**config.mk**
```make
export PLATFORM = asap7
export DESIGN_NAME = head_flit_encoder
export DESIGN_NICKNAME = d
export VERILOG_FILES = /design/src/rtl/noc_flit_pkg.sv /design/src/rtl/flit_out_reg.sv /design/src/rtl/head_flit_encoder.sv
export SDC_FILE = /design/constraint.sdc
export NUM_CORES = 1
export LEC_CHECK = 0
export ABC_AREA = 0
export BUFFER_PORTS_ARGS = -buffer_cell BUFx2_ASAP7_75t_R
export CORE_ASPECT_RATIO = 0.8
export CORE_MARGIN = 1.5
export CORE_UTILIZATION = 49
export CORNER = TC
export CTS_BUF_LIST = BUFx4_ASAP7_75t_R BUFx8_ASAP7_75t_R
export CTS_CLUSTER_DIAMETER = 50
export DETAILED_ROUTE_END_ITERATION = 8
export PLACE_DENSITY = 0.91
export RECOVER_POWER = 25
export SETUP_SLACK_MARGIN = 2.0
export SLEW_MARGIN = 20
export SYNTH_ARGS = -nofsm -noshare
export SYNTH_HDL_FRONTEND = slang
export SYNTH_HIERARCHICAL = 1
export SYNTH_MINIMUM_KEEP_SIZE = 0
export SYNTH_SLANG_ARGS = --single-unit
```
**constraint.sdc**
```tcl
# times in ps, capacitances in fF
create_clock -name clk -period 230 [get_ports clk]
set_clock_uncertainty 5 [all_clocks]
set_input_delay 0 -clock clk [delete_from_list [all_inputs] [get_ports clk]]
set_output_delay 0 -clock clk [all_outputs]
set_load 2 [all_outputs]
```
**src/rtl/noc_flit_pkg.sv**
```systemverilog
// Shared flit field layout and transmit FSM states for the NoC network interface.
// The router-side head-flit decoder uses the same offsets.
package noc_flit_pkg;

    localparam int NOC_N    = 4;
    localparam int DEST_W   = $clog2(NOC_N);
    localparam int LEN_W    = $clog2(8 + 1);
    localparam int SEQ_W    = 8;
    localparam int DEST_LSB = 0;
    localparam int SRC_LSB  = DEST_W;
    localparam int LEN_LSB  = 2 * DEST_W;
    localparam int SEQ_LSB  = LEN_LSB + LEN_W;

    typedef enum logic [0:0] {
        IDLE = 1'b0,
        BODY = 1'b1
    } flit_state_e;

    // Offsets for blocks elaborated with a node count or body limit other than the defaults
    function automatic int src_lsb(input int dest_w);
        return dest_w;
    endfunction

    function automatic int len_lsb(input int dest_w);
        return 2 * dest_w;
    endfunction

    function automatic int seq_lsb(input int dest_w, input int len_w);
        return 2 * dest_w + len_w;
    endfunction

endpackage

```
**src/rtl/flit_out_reg.sv**
```systemverilog
// Valid/ready output holding register: the payload stays stable while the
// consumer stalls, and a new flit may be loaded only when slot_free is high.
module flit_out_reg #(
    parameter int WIDTH = 16
) (
    input  logic             clk,
    input  logic             rst,
    input  logic             load,
    input  logic [WIDTH-1:0] load_flit,
    input  logic             load_tail,
    input  logic             out_ready,
    output logic             slot_free,
    output logic             out_valid,
    output logic [WIDTH-1:0] out_flit,
    output logic             out_tail
);

    logic             valid_r;
    logic [WIDTH-1:0] flit_r;
    logic             tail_r;

    // Holding register: load wins, otherwise a consumed flit drops valid
    always_ff @(posedge clk) begin
        if (rst) begin
            valid_r <= 1'b0;
            flit_r  <= {WIDTH{1'b0}};
            tail_r  <= 1'b0;
        end else if (load) begin
            valid_r <= 1'b1;
            flit_r  <= load_flit;
            tail_r  <= load_tail;
        end else if (out_ready) begin
            valid_r <= 1'b0;
        end
    end

    assign slot_free = ~valid_r | out_ready;
    assign out_valid = valid_r;
    assign out_flit  = flit_r;
    assign out_tail  = tail_r;

endmodule

```
**src/rtl/head_flit_encoder.sv**
```systemverilog
// Transmit-side NI: emits a head flit (dest, source, length[, sequence]) then the body flits.
// Define HEAD_SEQ_NUM_EN to carry an 8-bit per-node packet sequence number in the head flit.
module head_flit_encoder
    import noc_flit_pkg::*;
#(
    parameter int N           = 4,
    parameter int INDEX       = 1,
    parameter int DATA_WIDTH  = 8,
    parameter int PhitPerFlit = 2,
    parameter int MAX_BODY    = 8
) (
    input  logic                                clk,
    input  logic                                rst,
    input  logic                                cmd_valid,
    output logic                                cmd_ready,
    input  logic [$clog2(N)-1:0]                cmd_dest,
    input  logic [$clog2(MAX_BODY+1)-1:0]       cmd_len,
    input  logic                                pl_valid,
    output logic                                pl_ready,
    input  logic [PhitPerFlit*DATA_WIDTH-1:0]   pl_data,
    output logic                                out_valid,
    input  logic                                out_ready,
    output logic [PhitPerFlit*DATA_WIDTH-1:0]   out_flit,
    output logic                                out_tail,
    output logic                                err_len
);

    localparam int DEST_WIDTH = $clog2(N);
    localparam int LEN_WIDTH  = $clog2(MAX_BODY + 1);
    localparam int FLIT_W     = PhitPerFlit * DATA_WIDTH;
    localparam int SRC_OFS    = src_lsb(DEST_WIDTH);
    localparam int LEN_OFS    = len_lsb(DEST_WIDTH);
    localparam int SEQ_OFS    = seq_lsb(DEST_WIDTH, LEN_WIDTH);

    localparam logic [LEN_WIDTH-1:0] MAX_LEN  = LEN_WIDTH'(MAX_BODY);
    localparam logic [LEN_WIDTH-1:0] LEN_ONE  = {{(LEN_WIDTH-1){1'b0}}, 1'b1};
    localparam logic [LEN_WIDTH-1:0] LEN_ZERO = {LEN_WIDTH{1'b0}};

    generate
        if (2 * DEST_WIDTH + LEN_WIDTH > FLIT_W) begin : g_head_too_wide
            $error("head_flit_encoder: dest/src/len fields do not fit in the flit");
        end
    endgenerate

    flit_state_e          state_r, state_nxt_s;
    logic [LEN_WIDTH-1:0] remaining_r, remaining_nxt_s;
    logic [LEN_WIDTH-1:0] eff_len_s;
    logic                 len_over_s;
    logic                 err_len_r;
    logic [FLIT_W-1:0]    head_s;
    logic [FLIT_W-1:0]    load_flit_s;
    logic                 load_s;
    logic                 load_tail_s;
    logic                 slot_free_s;
    logic                 cmd_ready_s;
    logic                 pl_ready_s;
    logic                 cmd_acc_s;

`ifdef HEAD_SEQ_NUM_EN
    logic [SEQ_W-1:0] seq_r;

    generate
        if (SEQ_OFS + SEQ_W > FLIT_W) begin : g_seq_too_wide
            $error("head_flit_encoder: sequence field does not fit in the flit");
        end
    endgenerate

    // Per-node packet sequence number, advanced on every accepted command
    always_ff @(posedge clk) begin
        if (rst) begin
            seq_r <= 8'd0;
        end else if (cmd_acc_s) begin
            seq_r <= seq_r + 8'd1;
        end
    end
`endif

    // Oversized lengths saturate; the head carries the length actually sent
    always_comb begin
        len_over_s = (cmd_len > MAX_LEN);
        if (len_over_s) begin
            eff_len_s = MAX_LEN;
        end else begin
            eff_len_s = cmd_len;
        end
    end

    // Head flit assembly; bits above the populated fields stay zero
    always_comb begin
        head_s                             = {FLIT_W{1'b0}};
        head_s[DEST_LSB +: DEST_WIDTH]     = cmd_dest;
        head_s[SRC_OFS  +: DEST_WIDTH]     = DEST_WIDTH'(INDEX);
        head_s[LEN_OFS  +: LEN_WIDTH]      = eff_len_s;
`ifdef HEAD_SEQ_NUM_EN
        head_s[SEQ_OFS  +: SEQ_W]          = seq_r;
`endif
    end

    // Next-state, handshake and output-load decode
    always_comb begin
        state_nxt_s     = state_r;
        remaining_nxt_s = remaining_r;
        cmd_ready_s     = 1'b0;
        pl_ready_s      = 1'b0;
        cmd_acc_s       = 1'b0;
        load_s          = 1'b0;
        load_flit_s     = {FLIT_W{1'b0}};
        load_tail_s     = 1'b0;
        case (state_r)
            IDLE: begin
                // rst gating keeps both readies low during the reset cycle itself
                cmd_ready_s = slot_free_s & ~rst;
                if (cmd_valid & cmd_ready_s) begin
                    cmd_acc_s       = 1'b1;
                    load_s          = 1'b1;
                    load_flit_s     = head_s;
                    remaining_nxt_s = eff_len_s;
                    if (eff_len_s != LEN_ZERO) begin
                        state_nxt_s = BODY;
                        load_tail_s = 1'b0;
                    end else begin
                        state_nxt_s = IDLE;
                        load_tail_s = 1'b1;
                    end
                end else begin
                    state_nxt_s = IDLE;
                end
            end
            BODY: begin
                pl_ready_s = slot_free_s & ~rst;
                if (pl_valid & pl_ready_s) begin
                    load_s          = 1'b1;
                    load_flit_s     = pl_data;
                    remaining_nxt_s = remaining_r - LEN_ONE;
                    if (remaining_r == LEN_ONE) begin
                        load_tail_s = 1'b1;
                        state_nxt_s = IDLE;
                    end else begin
                        load_tail_s = 1'b0;
                        state_nxt_s = BODY;
                    end
                end else begin
                    state_nxt_s = BODY;
                end
            end
            default: begin
                state_nxt_s     = IDLE;
                remaining_nxt_s = LEN_ZERO;
            end
        endcase
    end

    // FSM state and remaining body-flit count
    always_ff @(posedge clk) begin
        if (rst) begin
            state_r     <= IDLE;
            remaining_r <= LEN_ZERO;
        end else begin
            state_r     <= state_nxt_s;
            remaining_r <= remaining_nxt_s;
        end
    end

    // Sticky oversize-length flag, cleared only by rst
    always_ff @(posedge clk) begin
        if (rst) begin
            err_len_r <= 1'b0;
        end else if (cmd_acc_s & len_over_s) begin
            err_len_r <= 1'b1;
        end
    end

    flit_out_reg #(
        .WIDTH(FLIT_W)
    ) u_out_reg (
        .clk       (clk),
        .rst       (rst),
        .load      (load_s),
        .load_flit (load_flit_s),
        .load_tail (load_tail_s),
        .out_ready (out_ready),
        .slot_free (slot_free_s),
        .out_valid (out_valid),
        .out_flit  (out_flit),
        .out_tail  (out_tail)
    );

    assign cmd_ready = cmd_ready_s;
    assign pl_ready  = pl_ready_s;
    assign err_len   = err_len_r;

endmodule

```
==> run summary, run 1 <==
FP Rows = 20
CP bufs+invs = 1
CTS buffer count = 3
Simple-gate share of the synthesized area = 31.3%
First-pass GRT wire length = 763 µm
Ratio of cells with drive above 1 in the final layout = 57.0%
CTS tree = built
Most common cell in the synthesized netlist = INVx1
Core box area = 38.8 µm²
Final Total Pwr = 0.274 mW
Post-DRT Antenna Nets = 0
Initial core utilization = 52.5%
Final Critical Period = 234 ps
Outcome = finished with violations
Routed WL per cell = 1.63 µm
H-tree levels = 1
Netlist cell types = 28
Synth Flop Type = DFFHQNx1
Synth top cells by count = 27 x INVx1, 24 x DFFHQNx1, 21 x AND2x2, 21 x OA21x2, 18 x NOR2x1
Root buffer cell = BUFx4
Failing checks = setup timing
Vias per cell = 5.92
Initial DRC count = 19
Worst Hold Path EP = u_out_reg/out_flit[5]$_SDFFE_PP0P_
Hold Vio Cnt, Final = 0
Crit Path Max Fanout = 19
Latest clock arrival within the worst-skew pair = 53 ps
Crit path kind = reg2reg
Worst r2r dst = u_out_reg/out_flit[9]$_SDFFE_PP0P_
Final setup violation count = 16
Seq cells post-synth = 24
Worst slack, placed = -10.1 ps
Lkg Pwr = 27.7 nW
Gr usage total = 6.62%
Synth warn = 33
Worst slew pin tran = 85.1 ps
Min-Delay Path Class = in2reg
Power per cell area = 10000 nW/µm²
Max Cap Viol = 0
Area growth syn-to-layout = 34.3%
Worst vdd ir = 3.73 mV
Syn_area_per_cell = 0.118 µm²
Largest net degree at the start of global routing = 20
Async SR Flop Fraction = 0%
Nets = 277
Compound-cell area share of the yosys netlist = 20.4%
CP startpoint kind = flop
Hold path depth = 4
Fmax achieved = 4280 MHz
CTS Buffer Depth = 2
CP top delay family = simple AND/OR/NAND/NOR gates
Worst r2r path cells = 6
CP Cell Sequence = AND2x4 -> AOI21x1 -> NOR2x2 -> BUFx6f -> AND2x2 -> OA21x2
Reg2Reg Launch Point = state_r$_SDFF_PP0_
DP HPWL = 344 µm
Total number of vias = 1711
Highest-delay cell along the critical path = DFFHQNx1
Mapped Cells = 173
Arr. time, crit path = 280 ps
Post-synthesis sequential area ratio = 34.4%
R2r setup slk = -4 ps
Die Y = 8.77 µm
I/O pins = 48
Final WL = 471 µm
GRT overflow = 0
Synth Net Count = 200
Port bufs = 47
Required time worst endpoint = 276 ps
Area leader, netlist = DFFHQNx1
Layout fillers = 224
Cell count along the critical path = 6
Fin Setup TNS = -37.0 ps
Largest family of logic cells by synthesized area = simple AND/OR/NAND/NOR gates
RSZ-0062 raised after global routing = true
Die ar. = 89.5 µm²
Critical Path End Type = flop
Number of global-route vias before repair = 1631
Final RePlAce weighted congestion = 0.510
Die Width = 10.2 µm
Worst Hold Launch = cmd_len[1]
Slew Limit Fails = 0
Post-synthesis xor/xnor area fraction = 0.787%
Post-synth top area share = 34.4%
Post-Syn Area = 20.4 µm²
Sink Count = 24
Clock-pin transition on the worst setup and hold timing paths = 25 ps
Adder-cell share of the synthesized area = 0%
N_diodes = 0
Most area-consuming cells after synthesis = DFFHQNx1 34%, OA21x2 11%, AND2x2 9.0%
Max_slew headroom = 73.4%
Detailed Routing Iterations Pass 1 = 2
Period utilization = 102%
DRC violation count after routing = 0
Hold slack = 2.15 ps
Post-route worst setup slack = -3.62 ps
Critical path's largest stage delay = 72 ps
[what timing repair did]
action / in CTS / in global routing
gates resized for setup: 3 / 0
setup buffers: 0 / 0
hold buffers: 22 / 0
gates cloned: 1 / 0
pin swaps: 4 / 0
hold endpoints to repair: 18 / 0
setup endpoints to repair: 17 / 17
[worst max-delay path by stage]
stage / from / endpoint
after floorplan: state_r$_SDFF_PP0_ / u_out_reg/out_flit[10]$_SDFFE_PP0P_
after global placement: state_r$_SDFF_PP0_ / u_out_reg/out_flit[7]$_SDFFE_PP0P_
after detailed placement: state_r$_SDFF_PP0_ / u_out_reg/out_flit[7]$_SDFFE_PP0P_
after CTS: state_r$_SDFF_PP0_ / u_out_reg/out_flit[11]$_SDFFE_PP0P_
after global routing: state_r$_SDFF_PP0_ / u_out_reg/out_flit[11]$_SDFFE_PP0P_
final: state_r$_SDFF_PP0_ / u_out_reg/out_flit[9]$_SDFFE_PP0P_
[state kept, by name (all words and copies together), names as in the netlist]
| name | cells |
|---|---|
| err_len | 1 |
| remaining_r | 4 |
| state_r | 1 |
| u_out_reg/out_flit | 16 |
| u_out_reg/out_tail | 1 |
| u_out_reg/out_valid | 1 |
[where the power goes]
| part | switching (mW) | leakage (nW) | internal (mW) |
|---|---|---|---|
| Clock | 0.0364 | 0.597 | 0.0383 |
| Sequential | 0.00364 | 5.29 | 0.128 |
| Combinational | 0.0321 | 21.8 | 0.0350 |
| Total | 0.0721 | 27.7 | 0.202 |
[worst register-to-register path: stages, from the launching register on]
cell	delay (ps)
DFFHQNx1	72
AND2x4	31
AOI21x1	21
NOR2x2	24
BUFx6f	30
AND2x2	28
OA21x2	23
[placed cells by master, fill, tap and decap left out, types with 3 or more instances in the layout]
cell type / instances
BUFx3: 11
AND4x1: 3
OA21x2: 21
AND3x1: 16
AO32x1: 8
AO21x1: 3
BUFx4: 3
BUFx2: 69
AND2x2: 20
DFFHQNx1: 24
NOR2x1: 17
OR3x1: 3
AOI21x1: 3
INVx1: 27
[cell families (layout without fill, tap and decap cells)]
kind of cell	count (synthesis)	after routing
simple gates	70	71
buf+inv	40	115
compound gates	38	38
flops	24	24
xor+xnor	1	1
[layout make-up]
class / instances / area [µm²] / area share (%)
Inverter: 29 / 1.31 / 4.80
Tap cell: 40 / 1.17 / 4.26
Timing Repair Buffer: 82 / 6.28 / 23.0
Sequential cell: 24 / 7.00 / 25.6
Clock buffer: 4 / 0.481 / 1.76
Multi-Input combinational cell: 110 / 11.1 / 40.6
[metal layers]
metal | wire, µm | global-route usage, % | up-vias
M2 | 185 | 15.3 | 849
M7 | 0 | 0 | -
M6 | 0 | 0 | 0
M5 | 28 | 2.11 | 0
M1 | - | - | 718
M4 | 52 | 2.65 | 25
M3 | 204 | 12.3 | 119
[metrics by stage]
step,instance area [µm²],util [%],std cells
finish,27.4,70.5,289
global route,27.4,70.5,289
CTS,27.4,70.5,289
detailed placement,25.0,64.5,262
global placement,25.0,64.5,262
floorplan,20.7,-,173
(Power assumes the default switching activity.)
==> inputs of run 2 (changes only) <==
- CORE_UTILIZATION: 49 -> 58
- HOLD_SLACK_MARGIN: not set -> 15.0
- PLACE_DENSITY: 0.91 -> 0.95
- REMOVE_ABC_BUFFERS: not set -> 1
- clock period: 230 -> 280 ps (I/O delays scaled with it)
==> run 2 against run 1 <==
Against the previous run: the flow now finishes without violations; highest routed layer unchanged; critical endpoint is now remaining_r[2]$_SDFFE_PP0P_; clock power shrank 27%; non-clock buffer count rose by 20; utilization grew 12 points; via count is 8.8% higher.
==> run summary, run 2 (synthesis gave the netlist of run 1 again) <==
Sequential Power Share = 49.4% (+1.2 points)
Worst r2r path cells = 6 (unchanged)
Fmax achieved = 3770 MHz (-12%)
CTS buffer count = 3 (unchanged)
Die ar. = 79.9 µm² (-11%)
CTS tree = built
Worst Hold Path EP = u_out_reg/out_flit[6]$_SDFFE_PP0P_
Multi-input logic area = 10.7 µm² (-3.8%)
Outcome = finished, final reports clean
Required time worst endpoint = 330 ps (+53 ps)
Routed WL per cell = 1.65 µm (+1.5%)
Period utilization = 94.8% (-6.7 points)
Psw = 0.0625 mW (-13%)
CTS Buffer Depth = 2 (unchanged)
Design Area, Final = 28.0 µm² (+2.5%)
Reg2Reg Launch Point = state_r$_SDFF_PP0_
Detailed Routing Iterations Pass 1 = 2 (unchanged)
GRT overflow = 0 (unchanged)
Crit path kind = reg2reg
Hold path depth = 5 (+1)
Initial core utilization = 60.3% (+7.7 points)
Clock-pin transition on the worst setup and hold timing paths = 26 ps (about the same)
Post-DRT Antenna Nets = 0 (unchanged)
Lkg Pwr = 27.9 nW (+0.65%)
Area growth syn-to-layout = 37.7%
Root buffer cell = BUFx4
Ratio of cells with drive above 1 in the final layout = 59.3% (+2.3 points)
Largest net degree at the start of global routing = 20 (unchanged)
Sink Count = 24 (unchanged)
Total placed instance area = 23.9 µm² (-4.3%)
Clock Power Share = 24.7% (-2.6 points)
DP HPWL = 324 µm (-6.0%)
Critical path's largest stage delay = 69 ps (-2 ps)
CP startpoint kind = flop
CP bufs+invs = 2 (+1)
Number of global-route vias before repair = 1682 (+3.1%)
Max Cap Viol = 0 (unchanged)
Die Width = 9.63 µm (-5.7%)
Combinational cell fraction of total power = 25.9% (+1.4 points)
N_diodes = 0 (unchanged)
CP Cell Sequence = AND2x4 -> AOI21x1 -> NOR2x2 -> BUFx6f -> AO32x1 -> BUFx2
Min-Delay Path Class = in2reg
Most common cell after layout, fill and taps aside = BUFx2
Slew Limit Fails = 0 (unchanged)
Core box area = 33.8 µm² (-13%)
Vias per cell = 6.08 (+2.7%)
Fin Setup TNS = 0 ps (+37.0 ps)
Max FFs per register = 16 (unchanged)
Port bufs = 47 (unchanged)
Final WL = 506 µm (+7.4%)
Nets = 296 (+6.9%)
Die Y = 8.30 µm (-5.3%)
Final setup violation count = 0 (-16)
Gr usage total = 7.79% (+1.2 points)
Worst vdd ir = 2.76 mV (-26%)
CP top delay family = flip-flops
First-pass GRT wire length = 795 µm (+4.2%)
RSZ-0062 raised after global routing = false
Final Critical Period = 266 ps (+31.9 ps)
Max_slew headroom = 73.3% (-0.082 points)
Int Power = 0.156 mW (-22%)
FP Rows = 19 (-5.0%)
Initial DRC count = 20 (+1)
R2r setup slk = 14 ps (+18 ps)
DRC violation count after routing = 0 (unchanged)
Critical Path End Type = flop
Highest-delay cell along the critical path = DFFHQNx1
Latest clock arrival within the worst-skew pair = 54 ps (about the same)
Arr. time, crit path = 315 ps (+35 ps)
Layout fillers = 142 (-37%)
Total number of vias = 1861 (+8.8%)
Sequential cell area = 7.00 µm² (unchanged)
I/O pins = 48 (unchanged)
Worst r2r dst = remaining_r[2]$_SDFFE_PP0P_
Hold Vio Cnt, Final = 0 (unchanged)
Final RePlAce weighted congestion = 0.480 (-5.8%)
Worst slew pin tran = 85.3 ps (+0.264 ps)
Sw frac = 28.6% (+2.2 points)
Crit Path Max Fanout = 19 (unchanged)
Power per cell area = 7810 nW/µm² (-22%)
Commonest non-fill, non-tap cells in the layout = 98 x BUFx2, 27 x INVx1, 24 x DFFHQNx1
Worst Hold Launch = cmd_len[2]
Post-CTS Setup Bufs = 0 (unchanged)
H-tree levels = 1 (unchanged)
==> run 2: changes by cell type in the layout (fill, tap and decap cells not counted), sizes merged <==
cell / delta
AND3: -1
BUF: +19
INV: +1
==> run 2: area by class of cell <==
class                   count  area share [%]
clock buffers               3            1.09
clock inverters             1           0.260
inverters                  29            4.68
multi-input cells         109            38.1
flip-flops and latches     24            25.0
well taps                  38            3.95
repair buffers            102            26.9
==> run 2: worst min-delay path: stages <==
cell    delay, ps
BUFx2          15
BUFx2          19
AO32x1         19
AND2x2         18
OA21x2         23
==> run 2: routing by layer <==
layer | share of wire [%] | global-route usage (%) | wire length [µm] | vias up
M5 | 5.5 | 2.20 | 28 | 0
M1 | - | - | - | 754
M6 | 0 | 0 | 0 | 0
M3 | 48 | 15.9 | 243 | 144
M4 | 10 | 2.83 | 51 | 31
M7 | 0 | 0 | 0 | -
M2 | 36 | 17.0 | 182 | 932
==> run 2: how the worst max path moves through the flow <==
stage / from / endpoint / slack (ps) / depth (start not counted)
5_1_grt: state_r$_SDFF_PP0_ / remaining_r[2]$_SDFFE_PP0P_ / 6 / 6
4_1_cts: state_r$_SDFF_PP0_ / remaining_r[2]$_SDFFE_PP0P_ / 20 / 6
3_3_place_gp: state_r$_SDFF_PP0_ / u_out_reg/out_flit[0]$_SDFFE_PP0P_ / 28 / 6
2_1_floorplan: state_r$_SDFF_PP0_ / u_out_reg/out_flit[2]$_SDFFE_PP0P_ / -12 / 6
3_5_place_dp: state_r$_SDFF_PP0_ / u_out_reg/out_flit[10]$_SDFFE_PP0P_ / 22 / 6
6_report: state_r$_SDFF_PP0_ / remaining_r[2]$_SDFFE_PP0P_ / 14 / 6
==> run 2: repair_timing <==
| action | in CTS | in global routing |
|---|---|---|
| endpoints found under the hold margin | 23 | 0 |
| hold buffers | 51 | 0 |
| gates resized for setup | 0 | 0 |
==> run 2: power by group through the flow <==
| stage | sequential (mW) | combinational (mW) | clock (mW) |
|---|---|---|---|
| final | 0.108 | 0.0568 | 0.0541 |
| after global routing | 0.108 | 0.0588 | 0.0563 |
| after CTS | 0.108 | 0.0557 | 0.0539 |
| after detailed placement | 0.112 | 0.0433 | 0 |
| after global placement | 0.112 | 0.0428 | 0 |
| after floorplan | 0.113 | 0.0277 | 0 |
==> run 2: stage by stage <==
step                instances  power (mW)  util [%]  hold slack [ps]  worst slack, ps
floorplan                 162       0.140         -            -10.3            -12.1
global placement          251       0.155      70.8             15.0             27.5
detailed placement        251       0.156      70.8             15.0             21.7
CTS                       306       0.218      83.0             15.9             20.2
global route              306       0.223      83.0             17.3             6.46
finish                    306       0.219      83.0             16.5             14.5
==> inputs of run 3 (changes only) <==
- CORE_UTILIZATION: 58 -> 49
- PLACE_DENSITY: 0.95 -> 0.91
- clock period: 280 -> 230 ps (I/O delays scaled with it)
==> run 3 against run 2 <==
Against the previous run: the flow now finishes with violations (setup timing); sequential power is 22% higher; critical path type unchanged; sequential cell count did not move; first-iteration DRC count rose by 100%; total power is 29% higher; cell count increased by 6.2%; global-route usage is 0.88 points lower; cell area up 8.8%; hold slack got worse by 0.80 ps; via count grew 5.4%; utilization fell by 4.3 points.
==> run summary, run 3 (synthesis gave the netlist of run 1 again) <==
Outcome = finished with violations
Ratio of cells with drive above 1 in the final layout = 62.5% (+3.1 points)
CTS buffer count = 3 (unchanged)
Final RePlAce weighted congestion = 0.485 (+0.96%)
Number of global-route vias before repair = 1794 (+6.7%)
Die Width = 10.2 µm (+6.1%)
Hold Vio Cnt, Final = 0 (unchanged)
Core box area = 38.8 µm² (+15%)
Critical Path End Type = flop
Layout fillers = 181 (+27%)
Area growth syn-to-layout = 49.8%
RSZ-0062 raised after global routing = true
Power per cell area = 9260 nW/µm² (+19%)
Max FFs per register = 16 (unchanged)
Most common cell after layout, fill and taps aside = BUFx2
CP startpoint kind = flop
Crit Path Max Fanout = 8 (-11)
Fin Setup TNS = -9.31 ps (-9.31 ps)
Worst slack, placed = -5.11 ps (-26.8 ps)
Max_slew headroom = 77.3% (+4.0 points)
Nets = 313 (+5.7%)
Commonest non-fill, non-tap cells in the layout = 97 x BUFx2, 27 x INVx1, 23 x DFFHQNx1
CTS tree = built
Root buffer cell = BUFx4
Largest net degree at the start of global routing = 18 (-10%)
Final setup violation count = 13 (+13)
Die Y = 8.77 µm (+5.6%)
Initial core utilization = 52.5% (-7.7 points)
Worst slew pin tran = 72.5 ps (-12.8 ps)
Initial DRC count = 40 (+100%)
Clock-pin transition on the worst setup and hold timing paths = 29 ps (+2 ps)
Fmax achieved = 4310 MHz (+14%)
Lkg Pwr = 32.1 nW (+15%)
Final WL = 540 µm (+6.7%)
Period utilization = 101% (+6.1 points)
Max Cap Viol = 0 (unchanged)
I/O pins = 48 (unchanged)
Total number of vias = 1961 (+5.4%)
FP Rows = 20 (+1)
Slew Limit Fails = 0 (unchanged)
Arr. time, crit path = 272 ps (-43 ps)
Required time worst endpoint = 270 ps (-60 ps)
Detailed Routing Iterations Pass 1 = 4 (+2)
DP HPWL = 345 µm (+6.4%)
Latest clock arrival within the worst-skew pair = 55 ps (about the same)
Die ar. = 89.5 µm² (+12%)
Post-DRT Antenna Nets = 0 (unchanged)
Sink Count = 24 (unchanged)
Failing checks = setup timing
CTS Buffer Depth = 2 (unchanged)
Hold slack = 15.7 ps (-0.802 ps)
GRT overflow = 0 (unchanged)
Final Critical Period = 232 ps (-33.5 ps)
Crit path kind = reg2reg
H-tree levels = 1 (unchanged)
Routed WL per cell = 1.66 µm (+0.48%)
Vias per cell = 6.03 (-0.79%)
DRC violation count after routing = 0 (unchanged)
Post-route worst setup slack = -2.04 ps (-16.5 ps)
Port bufs = 47 (unchanged)
Gr usage total = 6.91% (-0.88 points)
Min-Delay Path Class = in2reg
Worst vdd ir = 4.14 mV (+50%)
N_diodes = 0 (unchanged)
First-pass GRT wire length = 807 µm (+1.5%)
[run 3: per-stage QoR]
stage / utilization, % / area (µm²) / cells / power (mW)
floorplan: - / 19.0 / 162 / 0.171
global placement: 64.6 / 25.0 / 263 / 0.195
detailed placement: 64.6 / 25.0 / 263 / 0.196
CTS: 75.9 / 29.4 / 319 / 0.274
global route: 78.6 / 30.5 / 325 / 0.289
finish: 78.6 / 30.5 / 325 / 0.282
[run 3: worst max-delay path, stage by stage, from the launching register on]
cell	delay, ps
DFFHQNx2	74
AND2x4	28
AOI21x1	19
NOR2x2	30
BUFx6f	31
NOR2x1	13
OA21x2	22
[run 3: area by class of cell]
cell class	instances	area (µm²)	share of cell area (%)
clock buffer	3	0.306	1.00
clock inverter	1	0.0729	0.239
inverter	29	1.31	4.30
multi-input combinational	109	11.1	36.2
sequential	24	7.01	23.0
tap	40	1.17	3.82
timing repair buffer	119	9.58	31.4
[run 3: worst paths after layout]
path / slack (ps) / endpoint / start / cells after the start
setup / recovery: -2 / u_out_reg/out_flit[15]$_SDFFE_PP0P_ / state_r$_SDFF_PP0_ / 6
hold / removal: 16 / u_out_reg/out_flit[5]$_SDFFE_PP0P_ / cmd_len[1] / 5
setup reg to reg: -2 / u_out_reg/out_flit[15]$_SDFFE_PP0P_ / state_r$_SDFF_PP0_ / 6
hold reg to reg: 63 / err_len$_SDFFE_PP0P_ / err_len$_SDFFE_PP0P_ / 2
[run 3: timing repair]
action / 4_1_cts / 5_1_grt
setup buffers: 2 / 3
cloned: 0 / 2
resized for setup: 4 / 16
hold endpoints to repair: 24 / 1
pin swaps: 2 / 3
hold buffers: 50 / 1
endpoints found under the setup margin: 19 / 21
[run 3: routing by layer]
metal  track usage (%)  wire (µm)  vias to the layer above  part of all wire [%]
M5                2.67         32                        0                   5.9
M3                13.1        254                      138                    47
M1                   -          -                      788                     -
M2                15.4        197                     1008                    36
M6                   0          0                        0                     0
M7                   0          0                        -                     0
M4                2.70         56                       27                    10
[run 3: report_power, final]
part | internal, mW | switching [mW] | total [mW]
combinational | 0.0472 | 0.0363 | 0.0835
clock | 0.0257 | 0.0414 | 0.0671
sequential | 0.128 | 0.00339 | 0.132
